## src/rtl/ascon_pkg.sv

```systemverilog
// ascon_pkg: shared Ascon constants, state-word type and controller FSM encoding.
package ascon_pkg;
   localparam int W = 64;
   localparam logic [W-1:0] IV_HASH = 64'h00400c0000000100;
   localparam logic [W-1:0] IV_XOF  = 64'h00400c0000000000;
   typedef logic [W-1:0] word_t;
   typedef enum logic [2:0] {
      S_IDLE, S_INIT, S_ABSORB, S_PERM_A, S_FINAL, S_SQUEEZE, S_PERM_S
   } state_t;
endpackage

```

## src/rtl/ascon_pad64.sv

```systemverilog
// ascon_pad64: masks the final message word to its valid bytes and appends the 0x80 pad byte.
module ascon_pad64
   import ascon_pkg::*;
(
   input  word_t      data,
   input  logic [2:0] bytes,
   input  logic       last,
   output word_t      word
);
   logic [5:0] sh;
   word_t      mask, pad;
   always_comb begin
      sh   = {bytes, 3'b000};
      mask = ~({W{1'b1}} >> sh);
      pad  = 64'h8000_0000_0000_0000 >> sh;
      word = last ? ((data & mask) ^ pad) : data;
   end
endmodule

```

## src/rtl/ascon_hash_ctrl.sv

```systemverilog
// ascon_hash_ctrl: Ascon-Hash sponge controller (init/absorb/squeeze) around an external p12.
module ascon_hash_ctrl
   import ascon_pkg::*;
#(
   parameter int    OUT_WORDS = 4,
   parameter word_t IV        = IV_HASH
) (
   input  logic       clk,
   input  logic       rst_n,
   input  logic       start,
   input  logic       msg_valid,
   output logic       msg_ready,
   input  word_t      msg_data,
   input  logic       msg_last,
   input  logic [2:0] msg_bytes,
   output logic       perm_start,
   output word_t      perm_x0_o,
   output word_t      perm_x1_o,
   output word_t      perm_x2_o,
   output word_t      perm_x3_o,
   output word_t      perm_x4_o,
   input  logic       perm_done,
   input  word_t      perm_x0_i,
   input  word_t      perm_x1_i,
   input  word_t      perm_x2_i,
   input  word_t      perm_x3_i,
   input  word_t      perm_x4_i,
   output logic       dig_valid,
   input  logic       dig_ready,
   output word_t      dig_data,
   output logic       dig_last,
   output logic       busy
);
   state_t     state_q, state_d;
   word_t      x [5];
   word_t      xi [5];
   word_t      absorb;
   logic [7:0] cnt;
   logic       perm_go, perm_start_q, perm_wait, msg_hs, dig_hs, is_last;

   assign xi[0] = perm_x0_i;
   assign xi[1] = perm_x1_i;
   assign xi[2] = perm_x2_i;
   assign xi[3] = perm_x3_i;
   assign xi[4] = perm_x4_i;

   ascon_pad64 u_pad (
      .data (msg_data),
      .bytes(msg_bytes),
      .last (msg_last),
      .word (absorb)
   );

   always_ff @(posedge clk or negedge rst_n) begin
      if (!rst_n) state_q <= S_IDLE;
      else        state_q <= state_d;
   end

   always_comb begin
      state_d = state_q;
      perm_go = 1'b0;
      case (state_q)
         S_IDLE:    if (start) begin
            state_d = S_INIT;
            perm_go = 1'b1;
         end
         S_INIT:    if (perm_done) state_d = S_ABSORB;
         S_ABSORB:  if (msg_hs) begin
            state_d = msg_last ? S_FINAL : S_PERM_A;
            perm_go = 1'b1;
         end
         S_PERM_A:  if (perm_done) state_d = S_ABSORB;
         S_FINAL:   if (perm_done) state_d = S_SQUEEZE;
         S_SQUEEZE: if (dig_hs) begin
            state_d = is_last ? S_IDLE : S_PERM_S;
            perm_go = !is_last;
         end
         S_PERM_S:  if (perm_done) state_d = S_SQUEEZE;
         default:   state_d = S_IDLE;
      endcase
   end

   always_comb begin
      busy       = state_q != S_IDLE;
      msg_ready  = state_q == S_ABSORB;
      dig_valid  = state_q == S_SQUEEZE;
      is_last    = cnt == 8'(OUT_WORDS - 1);
      dig_last   = dig_valid && is_last;
      dig_data   = dig_valid ? x[0] : '0;
      msg_hs     = msg_valid && msg_ready;
      dig_hs     = dig_valid && dig_ready;
      perm_wait  = state_q == S_INIT || state_q == S_PERM_A || state_q == S_FINAL || state_q == S_PERM_S;
      perm_start = perm_start_q;
      perm_x0_o  = x[0];
      perm_x1_o  = x[1];
      perm_x2_o  = x[2];
      perm_x3_o  = x[3];
      perm_x4_o  = x[4];
   end

   // state words only change on load, absorb or a permutation result, so they hold across p12
   always_ff @(posedge clk or negedge rst_n) begin
      if (!rst_n) begin
         for (int i = 0; i < 5; i++) x[i] <= '0;
         cnt          <= '0;
         perm_start_q <= 1'b0;
      end else begin
         perm_start_q <= perm_go;
         if (state_q == S_IDLE && start) begin
            x[0] <= IV;
            for (int i = 1; i < 5; i++) x[i] <= '0;
         end
         if (perm_wait && perm_done)
            for (int i = 0; i < 5; i++) x[i] <= xi[i];
         if (msg_hs) x[0] <= x[0] ^ absorb;
         if (state_q == S_FINAL && perm_done) cnt <= '0;
         if (dig_hs && !is_last) cnt <= cnt + 8'd1;
      end
   end
endmodule

```

## config.mk

```make
export PLATFORM = ihp-sg13g2
export DESIGN_NAME = ascon_hash_ctrl
export DESIGN_NICKNAME = d
export VERILOG_FILES = /design/src/rtl/ascon_pkg.sv /design/src/rtl/ascon_pad64.sv /design/src/rtl/ascon_hash_ctrl.sv
export SDC_FILE = /design/constraint.sdc
export NUM_CORES = 1
export LEC_CHECK = 0
export ABC_AREA = 1
export ABC_CLOCK_PERIOD_IN_PS = 1100
export BUFFER_PORTS_ARGS = -buffer_cell sg13g2_buf_2
export CORE_ASPECT_RATIO = 0.9
export CORE_UTILIZATION = 44
export DETAILED_ROUTE_END_ITERATION = 12
export MAX_ROUTING_LAYER = Metal4
export PLACE_DENSITY = 0.86
export SLEW_MARGIN = 5
export SYNTH_ARGS = -nofsm -noshare
export SYNTH_HDL_FRONTEND = slang
export SYNTH_SLANG_ARGS = --single-unit
```

## constraint.sdc

```tcl
create_clock -name clk -period 1.1 [get_ports clk]
set_input_delay 0.11 -clock clk [delete_from_list [all_inputs] [get_ports clk]]
set_output_delay 0.11 -clock clk [all_outputs]
set_load 0.01 [all_outputs]
```

* Word-level counts from Yosys, hierarchy flattened
Index checks and enable logic that the tools add are counted.
** Storage, ports and cells
- Output and inout bits :: 389
- Bits of input ports :: 394
- Flip-flop bits (word level) :: 332
- Logic and storage cells :: 65
** Cells by class
- Bitwise logic cells :: 4
- Shifts and indexed selects :: 2
- Equality and inequality tests :: 12
- Reduce and logical (&&, ||, !) cells :: 19
- Add/sub/neg operators :: 1
- Mux-type cells :: 19
** Operator list (count)
- $mux W320 :: 2
- $mux W64 :: 3
- $shr A64 B6 Y64 const A :: 2
- $xor A64 B64 Y64 :: 2
- $and A64 B64 Y64 :: 1
- $not A64 Y64 :: 1
- $mux W3 :: 7
- $mux W8 :: 2
- $pmux W3 S5 :: 1
- $eq A3 B3 Y1 const B :: 3
- $add A8 B1 Y8 const B :: 1
- $eq A8 B2 Y1 const B :: 1
- $ne A2 B1 Y1 const B :: 4
- $logic_and A1 B1 Y1 :: 7
- $eq A3 B2 Y1 const B :: 2
- $reduce_bool A3 Y1 :: 2
- $reduce_and A5 Y1 :: 1
- $reduce_bool A2 Y1 :: 2
- $reduce_or A2 Y1 :: 2
- $eq A3 B1 Y1 const B :: 1
- $logic_not A3 Y1 :: 1
- $logic_or A1 B1 Y1 :: 3
- $mux W1 :: 3
- $pmux W1 S3 :: 1
- 2 further kinds :: 2

* Depth between registers and ports, before layout
Gate-level depths: netlist of run 1.
- Word-level depth :: 7
- Gate-level depth with buffers :: 11
- Mapped depth without buffers :: 9

* Hierarchy
Synthesis of run 1 repeated with hierarchy kept, for this count alone.
** Unflattened totals
- Cells, all modules :: 1706
- Area total of the unflattened synthesis :: 27750.7 um^2
** By module, submodules not included
- ascon_hash_ctrl :: cells an instance 1600, sequential area each 16264.3 um^2, area an instance 26834.4 um^2, times used 1
- ascon_pad64 :: cells an instance 106, sequential area each 0.0 um^2, area an instance 916.3 um^2, times used 1

* Least setup slack after synthesis of run 1
No wires, ideal clock.
- Path kind :: register -> register
- From :: register state_q[0]
- To :: register x (netlist bit perm_x0_o[35])
- Setup slack :: 0.067 ns
- Setup time :: 0.126 ns
- Clock period less this slack :: 1.033 ns
- Buffers on the path :: 3
- Data required time :: 0.974 ns
- Arrival :: 0.906 ns
- Cell stages (with the launch flop) :: 12
- Cell sequence :: dfrbpq_1 -> inv_4 -> nand2_2 -> nand2_2 -> nand2_2 -> nand2_2 -> buf_8 -> nor2_2 -> buf_8 -> inv_4 -> buf_8 -> o21ai_1
** On the way
- Cells in the longest elaborated chain, start to end :: 7
- Elaborated cells between the ends (all ways) :: 15
- Those cells by class :: eq/ne: 5; mux: 2; reduce/logical: 8
** RTL lines
- from (decl) :: line ascon_hash_ctrl.sv:34 : state_t state_q, state_d;
- from (signal assigned) :: line ascon_hash_ctrl.sv:56 : else state_q <= state_d;
- $eq A3 B1 Y1 or $eq A3 B2 Y1 (tied branches) :: line ascon_hash_ctrl.sv:92 : perm_wait = state_q == S_INIT || state_q == S_PERM_A || state_q == S_FINAL || state_q == S_PERM_S;
- $logic_or A1 B1 Y1 (3 in a row) :: line ascon_hash_ctrl.sv:92
- $logic_and A1 B1 Y1 :: line ascon_hash_ctrl.sv:113 : if (perm_wait && perm_done)
- $mux W320 :: line ascon_hash_ctrl.sv:113
- $mux W64 :: line ascon_hash_ctrl.sv:115 : if (msg_hs) x[0] <= x[0] ^ absorb;
- to (decl) :: line ascon_hash_ctrl.sv:35 : word_t x [5];
Parallel ways exist; a longest one is shown, timed or not.
A chain may end at the register's enable or synchronous reset.

* Worst setup path after layout of run 1
- From :: register state_q[2]
- To :: register x (netlist bit perm_x0_o[30])
Same word-level chain as after synthesis.

==> results.cfg, run 1 <==
[timing]
slew_headroom_pct = 85.7
rsz0062_at_grt = true
post-route-period-util_pct = 133
setup_violations = 400
fanout_violations = 0
skew_ns = 0.00911
fmax_ghz = 0.685
slew_violations = 0
layout_setup_ws_ns = -0.361
whs_ns = 0.0399
hold_viol_final = 0
finalSetupTns_ns = -70.99
worst_pin_slew_ns = 0.358
min_period_ns = 1.46

[floorplanning]
core-area_mm2 = 0.0636
fp.dieArea_mm2 = 0.0834
dieHeight_um = 276
rows = 63
n_tap_cell = 0
initial_core_util_pct = 44.6
die_x_um = 303
io-pin-count = 783

[outcome]
status = finished with violations
violations = setup timing

[min_path]
hold_path_end = perm_x0_o[48]$_DFFE_PN0P_
hold_class = input pin to flop
worstHoldPathCells = 4
worstHoldStart = msg_data[48]

[worst_setup_path]
rr_worst_depth = 14
r2r_start = state_q[2]$_DFFE_PN0P_
crit_path_start_kind = flop
cp_max_fo = 8
critPathRequiredTime_ns = 1.24
cp_top_family = buffers and inverters
path_buf_inv = 9
cpPeakStageDelay_ns = 0.22
r2r_end = perm_x0_o[30]$_DFFE_PN0P_
r2r_slack_ns = -0.36
cp.arrival_ns = 1.60
slowest_stage = dfrbpq_2
critical_path_class = flop to flop
critPathCaptureType = flop
crit_chain = buf_8 -> inv_8 -> nand2_2 -> nand2_2 -> nand2_2 -> buf_2 -> buf_8 -> inv_8 -> buf_16 -> buf_16 -> buf_16 -> buf_1 -> nand2_1 -> nand3_1

[cts]
numCtsBuffers = 51
cts_tree = done
cts_htree_levels = 3
cts-root-buf = buf_8
clk_pin_slew_ns = 0.03
cts_buffer_depth = 3
cts_sinks = 332
clk_latency_ns = 0.33

[route]
final_antenna_net_count = 0
metal4WireLength_mm = 26.7
drc_errors = 0
via_per_inst = 7.25
wl_per_cell_um = 46.1
drtIter0Drc = 3820
wirelength_mm = 149
wl_metal3_mm = 60.4
dr.pass1.iters = 10
wl_metal2_mm = 61.4
num_vias = 23357

[grt]
track_usage_pct = 28.3
grt_pass1_vias = 20905
grt-busiest-layer = Metal2
grtUsagemetal2_pct = 50.3
grt_pass1_wl_mm = 192
use_metal3_pct = 29.9
antenna_found_initial = 0
metal4_usage_pct = 4.27
grt_start_max_net_pins = 9
grt_overflow = 0

[logic_synthesis]
synthTopCellsByCount = nand2_1 (400), dfrbpq_1 (332), inv_1 (317), o21ai_1 (301), nand3_1 (105)
synth_cell_types = 27
synthCells = 1791
synth_nets = 2185
ys_ff_latch = 332
syn_avg_cell_area_um2 = 15.8
synth_most_common_cell = nand2_1
ys_top_cells_by_area = dfrbpq_1 (57%), nand2_1 (10%), o21ai_1 (9.6%), inv_1 (6.1%), buf_8 (3.4%)
synth_top_flop_cell = dfrbpq_1
synth_top_area_share_pct = 57.4
synth_top_cell_by_area = dfrbpq_1
netlist_area_mm2 = 0.0283
synth_warnings = 1
ys_seq_area_share_pct = 57.4

[cells_and_area]
fillerInstances = 1831
syn_to_final_growth_pct = 75.7
fin_nets = 3611
drive_gt1_share_pct = 39.4
diodes = 0
seqCellArea_mm2 = 0.0163
fin_cells = 3222
multi_input_area_mm2 = 0.00944

[place]
io_buffers = 782
gp_congestion = 0.838
placedCellCount = 2758
hpwl_mm = 75.5

[power_and_ir_drop]
swShare_pct = 32.8
p_int_w = 0.0443
pwr-share-comb_pct = 42.5
irDropWorstVdd_v = 0.0268
p_leak_nw = 1580
power_density_mw_per_mm2 = 1330
p_sw_w = 0.0216
p_clk_share_pct = 16.9
sequentialPowerShare_pct = 40.6

[flow_run]
drv_cap = 0
layer usage:
layer	vias up	share of wire [%]
Metal5	-	0
Metal4	0	18
Metal3	3421	41
Metal2	11191	41
Metal1	8745	-
registers in the layout, summed over array words and instances (netlist names):
name,flops
cnt,8
perm_x2_o,64
perm_x0_o,64
perm_x3_o,64
perm_x1_o,64
perm_x4_o,64
state_q,3
perm_start,1
worst max-delay path by stage:
stage / from / depth (start not counted) / end / slack [ns]
after floorplan: state_q[0]$_DFFE_PN0P_ / 11 / perm_x0_o[35]$_DFFE_PN0P_ / 0.07
final: state_q[2]$_DFFE_PN0P_ / 14 / perm_x0_o[30]$_DFFE_PN0P_ / -0.36
after global placement: state_q[0]$_DFFE_PN0P_ / 9 / perm_x2_o[37]$_DFFE_PN0P_ / -0.1
after detailed placement: state_q[0]$_DFFE_PN0P_ / 10 / perm_x0_o[2]$_DFFE_PN0P_ / -0.27
after global routing: state_q[2]$_DFFE_PN0P_ / 14 / perm_x0_o[0]$_DFFE_PN0P_ / -0.40
after CTS: state_q[0]$_DFFE_PN0P_ / 8 / dig_data[50] / -0.22
final cells by class:
cell class / instances / share of cell area (%)
clock buffers: 57 / 4.80
clock inverters: 1 / 0.0219
inverters: 325 / 3.72
multi-input cells: 1038 / 19.0
flip-flops and latches: 332 / 32.7
repair buffers: 1469 / 39.8
power groups by stage:
stage	Combinational (W)	Sequential, W	Clock [W]
floorplan	0.00743	0.0260	0
finish	0.0280	0.0268	0.0112
detailed placement	0.0162	0.0256	0
CTS	0.0236	0.0257	0.0106
global route	0.0288	0.0268	0.0114
global placement	0.0155	0.0255	0
logic make-up after synthesis:
group	synth area share, %
buf+inv	11.5
flops	57.4
simple gates	18.5
compound gates	12.1
xor+xnor	0.563
cell usage in the layout, fill, tap and decap left out, drive strengths merged:
cell type	instances
buf	1202
nand2	410
dfrbpq	332
inv	326
dlygate4sd3	324
o21ai	301
nand3	105
nor2	72
a21oi	42
nor2b	33
a22oi	28
nand3b	14
xnor2	11
nand4	9
nor3	6
nand2b	5
and3	1
and2	1
stage by stage:
step / total power, W / util (%) / area (µm²) / worst slack, ns
2_1_floorplan: 0.0334 / - / 28300 / 0.0674
3_3_place_gp: 0.0410 / 58.2 / 37000 / -0.0956
3_5_place_dp: 0.0418 / 58.2 / 37000 / -0.274
4_1_cts: 0.0599 / 76.9 / 48900 / -0.216
5_1_grt: 0.0670 / 78.3 / 49800 / -0.398
6_report: 0.0660 / 78.3 / 49800 / -0.361
worst register-to-register path, stage by stage (launching register included):
cell and delay, ns:
dfrbpq_2 0.22, buf_8 0.09, inv_8 0.02, nand2_2 0.04, nand2_2 0.05, nand2_2 0.05
buf_2 0.08, buf_8 0.07, inv_8 0.03, buf_16 0.08, buf_16 0.08, buf_16 0.08
buf_1 0.09, nand2_1 0.07, nand3_1 0.22
timing repair:
action,in CTS,in global routing
endpoints found under the hold margin,318,0
hold buffers,324,0
resized for setup,421,109
setup buffers,56,37
cloned,0,0
setup endpoints to repair,391,400
pin swaps,35,36
No activity file was read; power rests on OpenSTA's default activity.
==> inputs of run 2 (changes only) <==
Settings changed: CORE_ASPECT_RATIO 0.9 to not set.
==> run 2 against run 1 <==
The run still ends with setup timing unresolved. Die area barely moved. Clock skew rose by 0.011 ns. Largest cell class unchanged. Fmax fell by 2.6%. Cell area rose by 0.78%. First-iteration DRC count rose by 1.5%. Hold slack improved by 0.0017 ns. Combinational power rose by 7%.
==> results.cfg, run 2 (same netlist as run 1, synthesis figures left out) <==
[cells_and_area]
syn_to_final_growth_pct = 77.0
stdcell_area_mm2 = 0.0502
drive_gt1_share_pct = 39.9
fin_cells = 3221
diodes = 0
layout_common_cells = buf_2 (837), dfrbpq_1 (329), inv_1 (316)
fin_nets = 3610
layout_commonest_cell = buf_2

[cts]
numCtsBuffers = 51
clk_latency_ns = 0.34
cts-root-buf = buf_8
clk_pin_slew_ns = 0.03
cts_sinks = 332
cts_htree_levels = 3
cts_buffer_depth = 3
cts_tree = done

[place]
placedCellCount = 2760
hpwl_mm = 76.2
placed_area_mm2 = 0.0374
gp_congestion = 0.824
io_buffers = 782

[worst_setup_path]
cpMostUsedCell = buf_16
crit_chain = buf_1 -> inv_2 -> nand2_2 -> nand2_2 -> nand2_2 -> buf_2 -> buf_8 -> inv_8 -> buf_16 -> buf_16 -> buf_16 -> buf_16 -> buf_16 -> nand2_2 -> o21ai_1
slowest_stage = dfrbpq_2
cpPeakStageDelay_ns = 0.20
rr_worst_depth = 15
crit_path_start_kind = flop
cp_max_fo = 8
critical_path_class = flop to flop
critPathRequiredTime_ns = 1.26
critPathCaptureType = flop
cp.arrival_ns = 1.66

[timing]
hold_viol_final = 0
min_period_ns = 1.50
worst_pin_slew_ns = 0.333
post-route-period-util_pct = 136
rsz0062_at_grt = true
skew_ns = 0.0202
layout_setup_ws_ns = -0.400
fmax_ghz = 0.667
finalSetupTns_ns = -85.58
slew_headroom_pct = 86.7
setup_violations = 400
slew_violations = 0
fanout_violations = 0

[floorplanning]
die_x_um = 289
initial_core_util_pct = 44.8
rows = 66
core-area_mm2 = 0.0632
fp.dieArea_mm2 = 0.0834
n_tap_cell = 0
io-pin-count = 783
dieHeight_um = 289

[grt]
grt_overflow = 0
grt_start_max_net_pins = 9
antenna_found_initial = 0
grt_pass1_wl_mm = 181
grt_pass1_vias = 20126
track_usage_pct = 26.5

[power_and_ir_drop]
power_density_mw_per_mm2 = 1350
irDropWorstVdd_v = 0.0463
p_leak_nw = 1550

[route]
wl_metal3_mm = 59.7
wirelength_mm = 150
dr.max_layer_used = Metal4
num_vias = 23458
via_per_inst = 7.28
metal4WireLength_mm = 26.9
wl_per_cell_um = 46.5
drtIter0Drc = 3877
wl_metal2_mm = 63.2
dr.pass1.iters = 9
drc_errors = 0
final_antenna_net_count = 0

[flow_run]
drv_cap = 0

[min_path]
worstHoldPathCells = 3
hold_class = input pin to flop

[outcome]
violations = setup timing
status = finished with violations
==> run 2: changes by cell type in the layout (fill, tap and decap cells not counted), sizes merged <==
| cell | previous run | this run |
|---|---|---|
| buf | 1202 | 1211 |
| dlygate4sd3 | 324 | 314 |
==> run 2: timing repair <==
| action | in CTS | in global routing |
|---|---|---|
| hold buffers | 313 | 1 |
| pin swaps | 19 | 100 |
| gates cloned | 0 | 0 |
| setup buffers | 58 | 68 |
| setup endpoints to repair | 378 | 400 |
| hold endpoints to repair | 313 | 1 |
| resized for setup | 164 | 370 |
==> run 2: stage by stage <==
step	hold WS (ns)	total power [W]	utilization (%)	setup slack, ns
after global routing	0.0131	0.0689	79.4	-0.464
after global placement	0.273	0.0420	59.1	-0.0460
final	0.0416	0.0678	79.4	-0.400
after CTS	0.00148	0.0570	73.6	-0.254
after detailed placement	0.278	0.0429	59.2	-0.362
after floorplan	0.207	0.0334	-	0.0674
==> run 2: worst paths after layout <==
kind                                            from                         to  slack, ns
hold reg to reg            perm_x4_o[10]$_DFFE_PN0P_  perm_x4_o[10]$_DFFE_PN0P_       0.30
max in group asynchronous                      rst_n  perm_x3_o[44]$_DFFE_PN0P_       0.36
hold / removal                          perm_x0_i[8]   perm_x0_o[8]$_DFFE_PN0P_       0.04
setup / recovery              state_q[2]$_DFFE_PN0P_   perm_x2_o[7]$_DFFE_PN0P_      -0.40
min in group asynchronous                      rst_n  perm_x2_o[19]$_DFFE_PN0P_       0.18
setup reg to reg              state_q[2]$_DFFE_PN0P_   perm_x2_o[7]$_DFFE_PN0P_      -0.40
==> run 2: report_power, final <==
part / switching, W / internal (W)
sequential: 0.00339 / 0.0234
combinational: 0.0144 / 0.0155
clock: 0.00425 / 0.00692
total: 0.0220 / 0.0458
==> run 2: cell type report <==
| type | count | area (µm²) |
|---|---|---|
| Clock buffer | 57 | 2390 |
| Sequential cell | 332 | 16300 |
| Inverter | 325 | 1810 |
| Timing Repair Buffer | 1468 | 20300 |
| Fill cell | 1755 | 13000 |
| Multi-Input combinational cell | 1038 | 9420 |
| Clock inverter | 1 | 10.9 |
==> run 2: per-layer routing <==
layer,vias to the layer above,global-route usage (%)
Metal5,-,-
Metal4,0,3.37
Metal3,3405,27.7
Metal2,11294,48.2
Metal1,8759,-
==> run 2: critical path, delay by kind of cell (launching register included) <==
family,cells,cell delay [ns]
AOI/OAI and AO/OA,1,0.15
buffers and inverters,10,0.69
DFF,1,0.20
and+or+nand+nor,4,0.29
==> inputs of run 3 (changes only) <==
Settings changed: CORE_UTILIZATION 44 to 30, PLACE_DENSITY 0.86 to 0.65.
==> run 3 against run 2 <==
Global-route usage fell by 11 points. Clock skew shrank 0.015 ns. The flow still finishes with violations (setup timing). Hold slack lost 0.0061 ns. Largest cell class unchanged. Largest power group is now sequential cells. Cell area is 2.5% lower. Flip-flop and latch count unchanged. Via count shrank 21%.
==> results.cfg, run 3 (same netlist as run 1, synthesis figures left out) <==
[cells_and_area]
seqCellArea_mm2 = 0.0163
fillerInstances = 4793
fin_cells = 3163
fin_nets = 3552
layout_common_cells = buf_2 (824), dfrbpq_1 (329), inv_1 (316)
syn_to_final_growth_pct = 72.6
utilization_pct = 52.8
diodes = 0
multi_input_area_mm2 = 0.00941
drive_gt1_share_pct = 39.6
layout_commonest_cell = buf_2

[floorplanning]
die_x_um = 342
io-pin-count = 783
initial_core_util_pct = 30.6
n_tap_cell = 0
fp.dieArea_mm2 = 0.117
core-area_mm2 = 0.0928
dieHeight_um = 342
rows = 80

[timing]
slew_headroom_pct = 88.5
worst_pin_slew_ns = 0.287
rsz0062_at_grt = true
fmax_ghz = 0.759
setup_violations = 390
slew_violations = 0
hold_viol_final = 0
whs_ns = 0.0355
fanout_violations = 0
min_period_ns = 1.32
skew_ns = 0.00483
layout_setup_ws_ns = -0.217
post-route-period-util_pct = 120

[place]
hpwl_mm = 76.5
place_ws_ns = -0.156
placedCellCount = 2742
io_buffers = 782
gp_congestion = 0.794

[grt]
grt_pass1_wl_mm = 147
antenna_found_initial = 0
grt_overflow = 0
grt_pass1_vias = 18310
grt_start_max_net_pins = 9
track_usage_pct = 15.3

[worst_setup_path]
slowest_stage = dfrbpq_2
rr_worst_depth = 12
cp_max_fo = 7
critPathRequiredTime_ns = 1.23
path_buf_inv = 7
critPathCaptureType = flop
cpPeakStageDelay_ns = 0.18
r2r_end = perm_x1_o[14]$_DFFE_PN0P_
crit_chain = buf_2 -> buf_8 -> inv_8 -> nand2_2 -> nand2_2 -> nand2_2 -> nand2_2 -> buf_8 -> buf_16 -> buf_1 -> buf_8 -> o21ai_1
cpMostUsedCell = nand2_2
cp.arrival_ns = 1.44
cp_top_family = buffers and inverters
critical_path_class = flop to flop
r2r_start = state_q[2]$_DFFE_PN0P_
crit_path_start_kind = flop
r2r_slack_ns = -0.22

[power_and_ir_drop]
p_leak_nw = 3310
power_density_mw_per_mm2 = 1270
irDropWorstVdd_v = 0.0188

[min_path]
worstHoldPathCells = 3
worstHoldStart = perm_x0_i[7]
hold_class = input pin to flop
hold_path_end = perm_x0_o[7]$_DFFE_PN0P_

[cts]
clk_pin_slew_ns = 0.03
cts_htree_levels = 3
cts_buffer_depth = 3
clk_latency_ns = 0.29
cts_sinks = 332
numCtsBuffers = 51
cts_tree = done
cts-root-buf = buf_16

[route]
drtIter0Drc = 1494
via_per_inst = 5.88
wl_per_cell_um = 35.5
num_vias = 18595
final_antenna_net_count = 0
dr.pass1.iters = 5
wirelength_mm = 112
drc_errors = 0

[outcome]
status = finished with violations
violations = setup timing

[flow_run]
drv_cap = 0
==> run 3: cell count changes in the layout (fill, tap and decap cells not counted), sizes merged <==
cell	delta
dlygate4sd3	-13
buf	-45
==> run 3: routing by layer <==
metal   track usage, %  routed length [µm]  vias up
Metal1               -                   -     8659
Metal2            24.6               53000     8943
Metal3            19.4               52400      993
Metal4           0.899                7060        0
Metal5               -                   0        -
==> run 3: worst register-to-register path, stage delays in order (launching register included) <==
cell	delay, ns
dfrbpq_2	0.18
buf_2	0.08
buf_8	0.08
inv_8	0.02
nand2_2	0.03
nand2_2	0.05
nand2_2	0.06
nand2_2	0.09
buf_8	0.12
buf_16	0.11
buf_1	0.10
buf_8	0.09
o21ai_1	0.16
==> run 3: worst max-delay path by stage <==
stage                                            to  slack (ns)  cells after the start              startpoint
final                     perm_x1_o[14]$_DFFE_PN0P_       -0.22                     12  state_q[2]$_DFFE_PN0P_
after CTS                               dig_data[6]       -0.21                      8  state_q[2]$_DFFE_PN0P_
after detailed placement  perm_x1_o[27]$_DFFE_PN0P_       -0.16                      9  state_q[0]$_DFFE_PN0P_
after global routing                   dig_data[29]       -0.29                      8  state_q[2]$_DFFE_PN0P_
after global placement    perm_x1_o[27]$_DFFE_PN0P_       -0.10                      9  state_q[0]$_DFFE_PN0P_
after floorplan           perm_x0_o[35]$_DFFE_PN0P_        0.07                     11  state_q[0]$_DFFE_PN0P_
==> run 3: area by class of cell <==
cell class / instances / area share, %
Clock inverter: 1 / 0.0222
Multi-Input combinational cell: 1038 / 19.2
Timing Repair Buffer: 1410 / 38.5
Inverter: 325 / 3.73
Sequential cell: 332 / 33.2
Clock buffer: 57 / 5.28
==> run 3: what timing repair did <==
action	CTS	global route
hold endpoints to repair	301	0
endpoints found under the setup margin	361	400
gates resized for setup	93	355
hold buffers	301	0
setup buffers	4	59
pin swaps	1	69
==> run 3: stage by stage <==
stage / power (W) / cell area, µm² / TNS, ns
2_1_floorplan: 0.0334 / 28300 / 0
4_1_cts: 0.0550 / 45300 / -26.75
3_5_place_dp: 0.0423 / 37300 / -20.17
5_1_grt: 0.0646 / 48900 / -73.82
3_3_place_gp: 0.0420 / 37300 / -12.21
6_report: 0.0624 / 48900 / -39.54
==> run 3: where the power goes <==
group	total (W)	switching [W]	internal [W]
Combinational	0.0251	0.0115	0.0136
Clock	0.0114	0.00389	0.00754
Sequential	0.0259	0.00248	0.0234
Total	0.0624	0.0178	0.0445
